<file path="src/rtl/wasm_data_loader.sv">
// Instantiation-time data-segment loader: bounds-checks each segment against the
// initial memory size and streams its bytes into linear memory one per cycle.
package wasm_pkg;
    parameter int unsigned MEMORY_PAGES = 4;

    typedef enum logic [1:0] {
        TRAP_NONE          = 2'd0,
        TRAP_OUT_OF_BOUNDS = 2'd1
    } trap_t;
endpackage

module wasm_data_loader #(
    parameter int unsigned MAX_PAGES      = wasm_pkg::MEMORY_PAGES,
    parameter int unsigned PAGE_SIZE_LOG2 = 16
) (
    input  logic                clk,
    input  logic                rst,
    input  logic                start,
    input  logic [31:0]         cfg_init_pages,
    input  logic [31:0]         cfg_max_pages,
    input  logic                desc_valid,
    output logic                desc_ready,
    input  logic [31:0]         desc_offset,
    input  logic [31:0]         desc_length,
    input  logic                desc_last,
    input  logic                byte_valid,
    output logic                byte_ready,
    input  logic [7:0]          byte_data,
    output logic                init_en,
    output logic [31:0]         init_pages,
    output logic [31:0]         init_max_pages,
    output logic                data_wr_en,
    output logic [31:0]         data_wr_addr,
    output logic [7:0]          data_wr_data,
    output logic                busy,
    output logic                done,
    output wasm_pkg::trap_t     trap,
    output logic [31:0]         bytes_written
);
    import wasm_pkg::*;

    typedef enum logic [2:0] {
        S_IDLE,
        S_INIT,
        S_DESC,
        S_COPY,
        S_FINISH
    } state_t;

    state_t      state;
    logic [31:0] seg_addr;
    logic [31:0] remaining;
    logic        seg_last;

    logic [32:0] seg_end;
    logic [47:0] mem_limit;
    logic        seg_oob;
    logic        cfg_bad;

    assign desc_ready = (state == S_DESC);
    assign byte_ready = (state == S_COPY);
    assign busy       = (state != S_IDLE);

    // 33-bit end catches offset+length wrap; 48-bit limit holds any page count.
    always_comb begin
        seg_end   = {1'b0, desc_offset} + {1'b0, desc_length};
        mem_limit = {16'b0, init_pages} << PAGE_SIZE_LOG2;
        seg_oob   = seg_end[32] || ({15'b0, seg_end} > mem_limit);
        cfg_bad   = (cfg_init_pages > MAX_PAGES) ||
                    ((cfg_max_pages != '0) && (cfg_init_pages > cfg_max_pages));
    end

    always_ff @(posedge clk) begin
        if (rst) begin
            state          <= S_IDLE;
            seg_addr       <= '0;
            remaining      <= '0;
            seg_last       <= 1'b0;
            init_en        <= 1'b0;
            init_pages     <= '0;
            init_max_pages <= '0;
            data_wr_en     <= 1'b0;
            data_wr_addr   <= '0;
            data_wr_data   <= '0;
            done           <= 1'b0;
            trap           <= TRAP_NONE;
            bytes_written  <= '0;
        end else begin
            init_en    <= 1'b0;
            data_wr_en <= 1'b0;
            done       <= 1'b0;
            case (state)
                S_IDLE: begin
                    if (start) begin
                        init_pages     <= cfg_init_pages;
                        init_max_pages <= cfg_max_pages;
                        bytes_written  <= '0;
                        if (cfg_bad) begin
                            trap  <= TRAP_OUT_OF_BOUNDS;
                            done  <= 1'b1;
                            state <= S_FINISH;
                        end else begin
                            trap    <= TRAP_NONE;
                            init_en <= 1'b1;
                            state   <= S_INIT;
                        end
                    end
                end
                S_INIT: state <= S_DESC;
                S_DESC: begin
                    if (desc_valid) begin
                        if (seg_oob) begin
                            trap  <= TRAP_OUT_OF_BOUNDS;
                            done  <= 1'b1;
                            state <= S_FINISH;
                        end else if (desc_length == '0) begin
                            if (desc_last) begin
                                done  <= 1'b1;
                                state <= S_FINISH;
                            end
                        end else begin
                            seg_addr  <= desc_offset;
                            remaining <= desc_length;
                            seg_last  <= desc_last;
                            state     <= S_COPY;
                        end
                    end
                end
                S_COPY: begin
                    if (byte_valid) begin
                        data_wr_en    <= 1'b1;
                        data_wr_addr  <= seg_addr;
                        data_wr_data  <= byte_data;
                        seg_addr      <= seg_addr + 32'd1;
                        remaining     <= remaining - 32'd1;
                        bytes_written <= bytes_written + 32'd1;
                        if (remaining == 32'd1) begin
                            if (seg_last) begin
                                done  <= 1'b1;
                                state <= S_FINISH;
                            end else begin
                                state <= S_DESC;
                            end
                        end
                    end
                end
                S_FINISH: state <= S_IDLE;
                default:  state <= S_IDLE;
            endcase
        end
    end
endmodule

</file>
<file path="config.mk">
export PLATFORM = ihp-sg13g2
export DESIGN_NAME = wasm_data_loader
export DESIGN_NICKNAME = d
export VERILOG_FILES = /design/src/rtl/wasm_data_loader.sv
export SDC_FILE = /design/constraint.sdc
export NUM_CORES = 1
export LEC_CHECK = 0
export ABC_AREA = 1
export BUFFER_PORTS_ARGS = -buffer_cell sg13g2_buf_2
export CELL_PAD_IN_SITES_DETAIL_PLACEMENT = 2
export CELL_PAD_IN_SITES_GLOBAL_PLACEMENT = 2
export CORE_MARGIN = 20
export CORE_UTILIZATION = 35
export CTS_BUF_LIST = sg13g2_buf_4 sg13g2_buf_8
export CTS_CLUSTER_DIAMETER = 100
export CTS_CLUSTER_SIZE = 6
export DETAILED_ROUTE_END_ITERATION = 10
export PLACE_DENSITY_LB_ADDON = 0.1
export SLEW_MARGIN = 40
export SYNTH_ARGS = -nofsm -noshare
export SYNTH_HDL_FRONTEND = slang
export SYNTH_SLANG_ARGS = --single-unit
</file>
<file path="constraint.sdc">
create_clock -name clk -period 3.9 [get_ports clk]
set_input_delay 0.39 -clock clk [delete_from_list [all_inputs] [get_ports clk]]
set_output_delay 0.39 -clock clk [all_outputs]
set_load 0.01 [all_outputs]
</file>
==> flow_summary.json, run 1 <==
{
  "critPathLaunchType": "register",
  "gp_routability_congestion": 0.568,
  "drcViolationCount": 0,
  "grt_pass1_vias": 15700,
  "worstSkewPairLatency_ps": 300,
  "ys_ff_latch": 208,
  "drtAntennaViolNets": 0,
  "required_ps": 4080,
  "cts_made_buffers": 44,
  "cp_max_fo": 4,
  "cts_max_level": 3,
  "drtIter0Drc": 664,
  "vias": 14300,
  "diodes": 0,
  "synth_flop_cell": "dfrbpq_1",
  "fin_skew_ps": 11.9,
  "p_int_uw": 5110,
  "cts_root_buffer": "buf_8",
  "setup_viol_count_final": 2,
  "final_core_util": 0.434,
  "finalMaxSlewViolations": 0,
  "overflow": 0,
  "routed.top_layer": "Metal4",
  "endpoint": "seg_addr[8]",
  "fin_crit_ps": 4120,
  "crit_top_cell": "buf_1",
  "wire_per_inst_um": 29.8,
  "slew_headroom": 0.847,
  "fmax_mhz": 243,
  "start_util": 0.357,
  "syn_avg_cell_area_sq_um": 12.8,
  "switching_share": 0.304,
  "maxCapViolations": 0,
  "synth_most_common_cell": "nand2_1",
  "powerDensity_mw_per_mm2": 238,
  "pin_count": 286,
  "yosysTopAreaCell": "dfrbpq_1",
  "cts.clk_slew.worst_paths_ps": 30,
  "cts_sinks": 208,
  "ff2ff_path_depth": 47,
  "arrival_ps": 4300,
  "pwr-share-seq": 0.497,
  "rsz0062_at_grt": "true",
  "clkPwrFrac": 0.215,
  "vias_per_cell": 5.51,
  "dr_wl_metal3_um": 35200,
  "yosysTopAreaCellShare": 0.400,
  "worstSetupStartpoint": "seg_addr[1]",
  "worstHoldPathCells": 2,
  "fin_crit_sh": 1.06,
  "detailed_place_hpwl_um": 63500,
  "status": "complete, but fails checks",
  "wl_um": 77600,
  "fin_ws_ps": -219,
  "seq_area_frac_synth": 0.400,
  "die_area_sq_mm": 0.0959,
  "antenna_found_initial": 0,
  "critical_path.endpoint_type": "register",
  "violations": "negative setup slack",
  "reg2reg_slack_ps": -220,
  "netlist_area_sq_mm": 0.0255,
  "fanout_violations": 0,
  "die_h_um": 310,
  "leakagePower_uw": 2.56,
  "yosysWarnings": 1,
  "slowest_delay_ps": 200,
  "cts_buffer_depth": 3,
  "grt_first_pass_wirelength_um": 114000,
  "grt_max_degree": 9,
  "drive_gt1_frac": 0.196,
  "crit_path_top_delay_cell": "dfrbpq_2",
  "syn_to_final_growth_pct": 21.3,
  "synth_common_cells": "331 x nand2_1, 253 x inv_1, 247 x nor2_1",
  "rr_startpoint": "seg_addr[1]",
  "dr.pass1.iters": 4,
  "tightest_slew_ps": 383,
  "worstSetupPathType": "reg -> reg",
  "cts_tree": "built",
  "switchingPower_uw": 2230,
  "holdCritPathClass": "reg -> reg",
  "die_w_um": 310,
  "timing.rr.end": "seg_addr[8]",
  "io_buffers": 284,
  "coreArea_sq_mm": 0.0713,
  "timing.hold.ws_ps": 284,
  "power_uw": 7340,
  "hold_viol": 0,
  "wl_metal2_um": 41100,
  "synth_cell_types": 38,
  "row_count": 70,
  "taps": 0,
  "peakVddDrop_mv": 5.52,
  "synth_cells": 1989,
  "routed-wl-metal4_um": 1240,
  "p_comb_frac": 0.289,
  "grt_use_total": 0.101,
  "nets": 2741,
  "synthTopCellsByArea": "dfrbpq_1 40%, nand2_1 9.4%, nor2_1 7.0%"
}
## cell type report
cell class / instances / area, sq um
clock buffers: 49 / 1160
clock inverters: 1 / 7.26
fillers: 5097 / 40400
inverters: 284 / 1640
multi-input cells: 1392 / 12300
flip-flops and latches: 208 / 10200
tie cells: 209 / 1520
repair buffers: 460 / 4090
## placed cells by master, fill, tap and decap left out, drive strengths merged
cell and count:
nand2 384, nand4 21, nor2b 23, a21oi 145
and3 1, nand3 143, xor2 13, nand3b 11
or2 12, dfrbpq 208, o21ai 159, tielo 1
nor3 59, nor4 32, and2 10, inv 285
a21o 4, and4 1, xnor2 22, nor2 299
buf 509, a22oi 21, a221oi 8, tiehi 208
nand2b 24
## flip-flops by register name (all words and copies together), names as in the netlist
signal,count
init_max_pages,32
init_en,1
trap,1
data_wr_addr,32
data_wr_data,8
seg_addr,32
state,3
bytes_written,32
seg_last,1
init_pages,32
done,1
data_wr_en,1
remaining,32
## logic make-up (layout without fill, tap and decap cells)
| kind of cell | after synthesis | after routing | share of synthesized area |
|---|---|---|---|
| AOI/OAI and AO/OA | 337 | 337 | 0.124 |
| DFF | 208 | 208 | 0.400 |
| buffers and inverters | 387 | 794 | 0.119 |
| other | 2 | 209 | 0.000570 |
| xor gates and xnor gates | 35 | 35 | 0.0200 |
| and+or+nand+nor | 1020 | 1020 | 0.337 |
## timing repair
action                                  CTS  global route
endpoints found under the setup margin    0            64
hold buffers                              0             0
gates resized for setup                   0            21
setup buffers                             0            56
## power by group through the flow
stage	sequential (uW)	clock (uW)	combinational, uW
after global routing	3680	1700	2380
after CTS	3650	1600	2110
final	3650	1580	2120
after floorplan	3610	0	1430
after global placement	3660	0	2010
after detailed placement	3670	0	2100
## worst max-delay path: cells and delay by family (launching register included)
kind	cells	cell delay, ps
XOR/XNOR	1	90
buffers and inverters	37	2800
AO/OA/AOI/OAI	1	110
flip-flops	1	200
AND/OR/NAND/NOR	8	810
## routing by layer
metal / global-route usage / up-vias
Metal1: - / 7559
Metal3: 0.169 / 162
Metal5: 0 / -
Metal2: 0.241 / 6613
Metal4: 0.000792 / 0
## per-stage QoR
step | setup WS (ps) | instance area, sq um | setup TNS (ps) | std cells
2_1_floorplan | 636 | 27000 | 0 | 2196
3_3_place_gp | -50.7 | 29300 | -668 | 2497
3_5_place_dp | -124 | 29300 | -4420 | 2497
4_1_cts | 135 | 30400 | 0 | 2547
5_1_grt | -382 | 30900 | -2170 | 2603
6_report | -219 | 30900 | -338 | 2603
## how the worst min path moves through the flow
stage                  endpoint              from
6_report       data_wr_addr[21]  data_wr_addr[21]
5_1_grt         data_wr_addr[0]        byte_valid
4_1_cts         data_wr_addr[0]        byte_valid
3_5_place_dp    data_wr_data[4]   data_wr_data[4]
3_3_place_gp    data_wr_data[5]   data_wr_data[5]
2_1_floorplan   data_wr_addr[5]       seg_addr[5]
No activity file was read; power rests on OpenSTA's default activity.
==> run 2, diff against run 1 <==
Settings changed: CELL_PAD_IN_SITES_DETAIL_PLACEMENT 2 to 1.
==> flow_summary.json, run 2 (synthesis gave the netlist of run 1 again) <==
{
  "diodes": 0,
  "cts.clk_slew.worst_paths_ps": 30,
  "vias": 13800,
  "pin_count": 286,
  "fin_crit_ps": 3610,
  "fin_skew_ps": 14.3,
  "fin_setup_tns_ps": 0,
  "required_ps": 4070,
  "fin_ws_ps": 285,
  "grt_pass1_vias": 14900,
  "slowest_delay_ps": 180,
  "wl_um": 71400,
  "crit_top_cell": "nand2_2",
  "cts_buffer_depth": 3,
  "overflow": 0,
  "antenna_found_initial": 0,
  "drtAntennaViolNets": 0,
  "worstSkewPairLatency_ps": 300,
  "nFillCells": 5398,
  "final_common_cell": "nand2_1",
  "cts_tree": "built",
  "slew_headroom": 0.856,
  "taps": 0,
  "finalMaxSlewViolations": 0,
  "cp_max_fo": 8,
  "grt_max_degree": 9,
  "mostFrequentLayoutCells": "328 x nand2_1, 285 x buf_2, 253 x inv_1",
  "coreArea_sq_mm": 0.0713,
  "tightest_slew_ps": 362,
  "grt_first_pass_wirelength_um": 107000,
  "cts_sinks": 208,
  "post-place-ws_ps": -151,
  "rsz0062_at_grt": "true",
  "holdCritPathClass": "in -> reg",
  "start_util": 0.357,
  "dr_wl_metal3_um": 33900,
  "cp_num_buf_inv": 4,
  "final_core_util": 0.434,
  "peakVddDrop_mv": 5.85,
  "leakagePower_uw": 2.40,
  "crit_path_top_delay_cell": "o21ai_1",
  "die_area_sq_mm": 0.0959,
  "syn_to_final_growth_pct": 21.5,
  "arrival_ps": 3780,
  "maxCapViolations": 0,
  "vias_per_cell": 5.38,
  "nets": 2709,
  "status": "finished, final reports clean",
  "gp_routability_congestion": 0.568,
  "routed-wl-metal4_um": 502,
  "drive_gt1_frac": 0.200,
  "dr.pass1.iters": 4,
  "wire_per_inst_um": 27.8,
  "setup_viol_count_final": 0,
  "hold_viol": 0,
  "fin_crit_sh": 0.927,
  "critical_path.endpoint_type": "register",
  "drcViolationCount": 0,
  "wl_metal2_um": 37000,
  "die_h_um": 310,
  "die_w_um": 310,
  "grt_use_total": 0.0950,
  "timing.hold.ws_ps": 273,
  "cts_root_buffer": "buf_8",
  "powerDensity_mw_per_mm2": 238,
  "drtIter0Drc": 522,
  "critical_path.top_delay_family": "simple AND/OR/NAND/NOR gates",
  "critPathLaunchType": "primary input",
  "fmax_mhz": 277,
  "row_count": 70,
  "cts_max_level": 3,
  "worstSetupPathType": "in -> reg",
  "detailed_place_hpwl_um": 60000,
  "io_buffers": 284,
  "cts_made_buffers": 44,
  "fanout_violations": 0
}
[run 2: what timing repair did]
action | CTS | global route
gates resized for setup | 0 | 43
setup buffers | 0 | 24
setup endpoints to repair | 0 | 67
hold endpoints to repair | 0 | 0
hold buffers | 0 | 0
[run 2: through the flow]
stage,cell area (sq um),power (uW),cells
2_1_floorplan,27000,5040,2196
3_3_place_gp,29300,5670,2497
3_5_place_dp,29300,5740,2497
4_1_cts,30400,7320,2547
5_1_grt,30900,7760,2571
6_report,30900,7350,2571
[run 2: worst reg2reg max path: cells and delay by family (launching register included)]
family / cells / stage delay, ps
flip-flops: 1 / 210
AND/OR/NAND/NOR: 31 / 2060
AO/OA/AOI/OAI: 3 / 190
buffers and inverters: 20 / 920
[run 2: area by class of cell]
type,count,area [sq um],share of cell area
Inverter,284,1640,0.0531
Multi-Input combinational cell,1392,12300,0.398
Tie cell,209,1520,0.0490
Timing Repair Buffer,428,4100,0.133
Clock buffer,49,1160,0.0374
Sequential cell,208,10200,0.330
Clock inverter,1,7.26,0.000235
[run 2: path summary, 6_finish.rpt]
path,to,slack [ps],startpoint,cells past startpoint
worst min-delay path,data_wr_addr[0],270,byte_valid,2
worst min register to register,data_wr_data[7],280,data_wr_data[7],2
worst max-delay path,remaining[15],290,desc_offset[0],44
worst max register to register,seg_addr[31],410,seg_addr[1],54
[run 2: per-layer routing]
| metal | share of wire | track usage | vias to the layer above |
|---|---|---|---|
| Metal5 | 0.00053 | 0 | - |
| Metal4 | 0.0070 | 0.0000880 | 2 |
| Metal3 | 0.47 | 0.166 | 106 |
| Metal2 | 0.52 | 0.218 | 6243 |
| Metal1 | - | - | 7489 |
[run 2: where the power goes]
| group | switching (uW) | total, uW | internal [uW] |
|---|---|---|---|
| combinational | 1320 | 2130 | 812 |
| sequential | 228 | 3640 | 3410 |
| clock | 648 | 1570 | 923 |
| total | 2200 | 7350 | 5150 |
==> run 3, diff against run 2 <==
Settings changed: CORE_ASPECT_RATIO set to 1.2, CORE_UTILIZATION 35 to 38.
Clock period 3.9 ns to 4.5 ns, I/O delays scaled along.
==> flow_summary.json, run 3 (synthesis gave the netlist of run 1 again) <==
{
  "row_count": 74,
  "vias": 13900,
  "cts_sinks": 208,
  "critical_path.endpoint_type": "register",
  "fin_setup_tns_ps": 0,
  "cts.clk_slew.worst_paths_ps": 30,
  "nFillCells": 5034,
  "cts_buffer_depth": 3,
  "fanout_violations": 0,
  "ff2ff_path_depth": 25,
  "worstHoldPathCells": 2,
  "detailed_place_hpwl_um": 59500,
  "worstSetupStartpoint": "desc_length[0]",
  "io_buffers": 284,
  "slowest_delay_ps": 210,
  "critPathLaunchType": "primary input",
  "arrival_ps": 4120,
  "final_core_util": 0.457,
  "leakagePower_uw": 2.09,
  "diodes": 0,
  "setup_viol_count_final": 0,
  "cts_tree": "built",
  "coreArea_sq_mm": 0.0659,
  "slew_headroom": 0.849,
  "pin_count": 286,
  "drtIter0Drc": 628,
  "grt_pass1_vias": 14800,
  "fin_area_sq_mm": 0.0301,
  "taps": 0,
  "worstSkewPairLatency_ps": 300,
  "gp_routability_congestion": 0.565,
  "hp-start": "data_wr_addr[6]",
  "rr_startpoint": "init_pages[27]",
  "cts_root_buffer": "buf_8",
  "dr.pass1.iters": 4,
  "fin_crit_sh": 0.878,
  "start_util": 0.386,
  "drcViolationCount": 0,
  "maxCapViolations": 0,
  "fmax_mhz": 253,
  "cts_resized": 0,
  "grt_first_pass_wirelength_um": 106000,
  "wl_metal2_um": 38800,
  "antenna_found_initial": 0,
  "final_common_cell": "nand2_1",
  "power_uw": 6220,
  "status": "finished, final reports clean",
  "postCtsSetupBuffers": 0,
  "drive_gt1_frac": 0.189,
  "fin_crit_ps": 3950,
  "syn_to_final_growth_pct": 18.3,
  "overflow": 0,
  "die_h_um": 324,
  "finalMaxSlewViolations": 0,
  "grt_use_total": 0.102,
  "mostFrequentLayoutCells": "331 x nand2_1, 286 x buf_2, 253 x inv_1",
  "drtAntennaViolNets": 0,
  "fin_skew_ps": 15.9,
  "holdCritPathClass": "reg -> reg",
  "cp_max_fo": 8,
  "powerDensity_mw_per_mm2": 206,
  "worstSetupPathType": "in -> reg",
  "die_area_sq_mm": 0.0894,
  "die_w_um": 276,
  "nets": 2673,
  "grt_max_degree": 9,
  "peakVddDrop_mv": 4.00,
  "vias_per_cell": 5.46,
  "cts_made_buffers": 44,
  "wl_um": 70600,
  "crit_path_top_delay_cell": "nand2_2",
  "dr_wl_metal3_um": 30300,
  "wire_per_inst_um": 27.9,
  "routed-wl-metal4_um": 1500,
  "required_ps": 4670,
  "tightest_slew_ps": 379,
  "rsz0062_at_grt": "false",
  "hold_viol": 0,
  "cts_hold_buf": 0,
  "place_area_sq_mm": 0.0290,
  "cts_max_level": 3,
  "crit_top_cell": "nand2_2"
}
==> run 3: cell count changes in the layout (fill, tap and decap cells not counted), moves of 3 or more <==
cell and change:
nand2_1 +3, buf_1 -19, dfrbpq_2 -3, nor4_2 -3, nor4_1 +3, nor2_1 +8, nand2_2 -3, buf_16 -8
buf_8 -10, nor2_2 -8, dfrbpq_1 +3
==> run 3: area by class of cell <==
cell class / instances / area [sq um] / share of cell area
Multi-Input combinational cell: 1392 / 12200 / 0.406
Sequential cell: 208 / 10200 / 0.338
Timing Repair Buffer: 392 / 3370 / 0.112
Inverter: 284 / 1640 / 0.0546
Tie cell: 209 / 1520 / 0.0504
Clock buffer: 49 / 1160 / 0.0384
Clock inverter: 1 / 7.26 / 0.000241
==> run 3: power breakdown <==
part	total (uW)	switching, uW	internal, uW
Clock	1360	558	800
Sequential	3160	201	2960
Combinational	1700	1100	605
==> run 3: worst max-delay path, delay by kind of cell <==
| kind | cells | cell delay [ps] |
|---|---|---|
| buf+inv | 4 | 440 |
| xor+xnor | 1 | 90 |
| simple gates | 37 | 2980 |
| compound gates | 1 | 160 |
==> run 3: metal layers <==
layer,up-vias,global-route usage,part of all wire
Metal5,-,0,0.000057
Metal4,2,0.00374,0.021
Metal1,7429,-,-
Metal2,6283,0.261,0.55
Metal3,138,0.156,0.43
==> run 3: final timing paths <==
kind	to	slack, ps
min reg2reg	data_wr_addr[6]	280
min	data_wr_addr[6]	280
max	remaining[12]	550
max reg2reg	remaining[12]	680
==> run 3: stage by stage <==
stage,cells,hold WS (ps),setup WS [ps]
after global placement,2485,274,388
after global routing,2535,301,148
final,2535,282,548
after detailed placement,2485,278,268
after CTS,2535,286,582
after floorplan,2196,290,1180
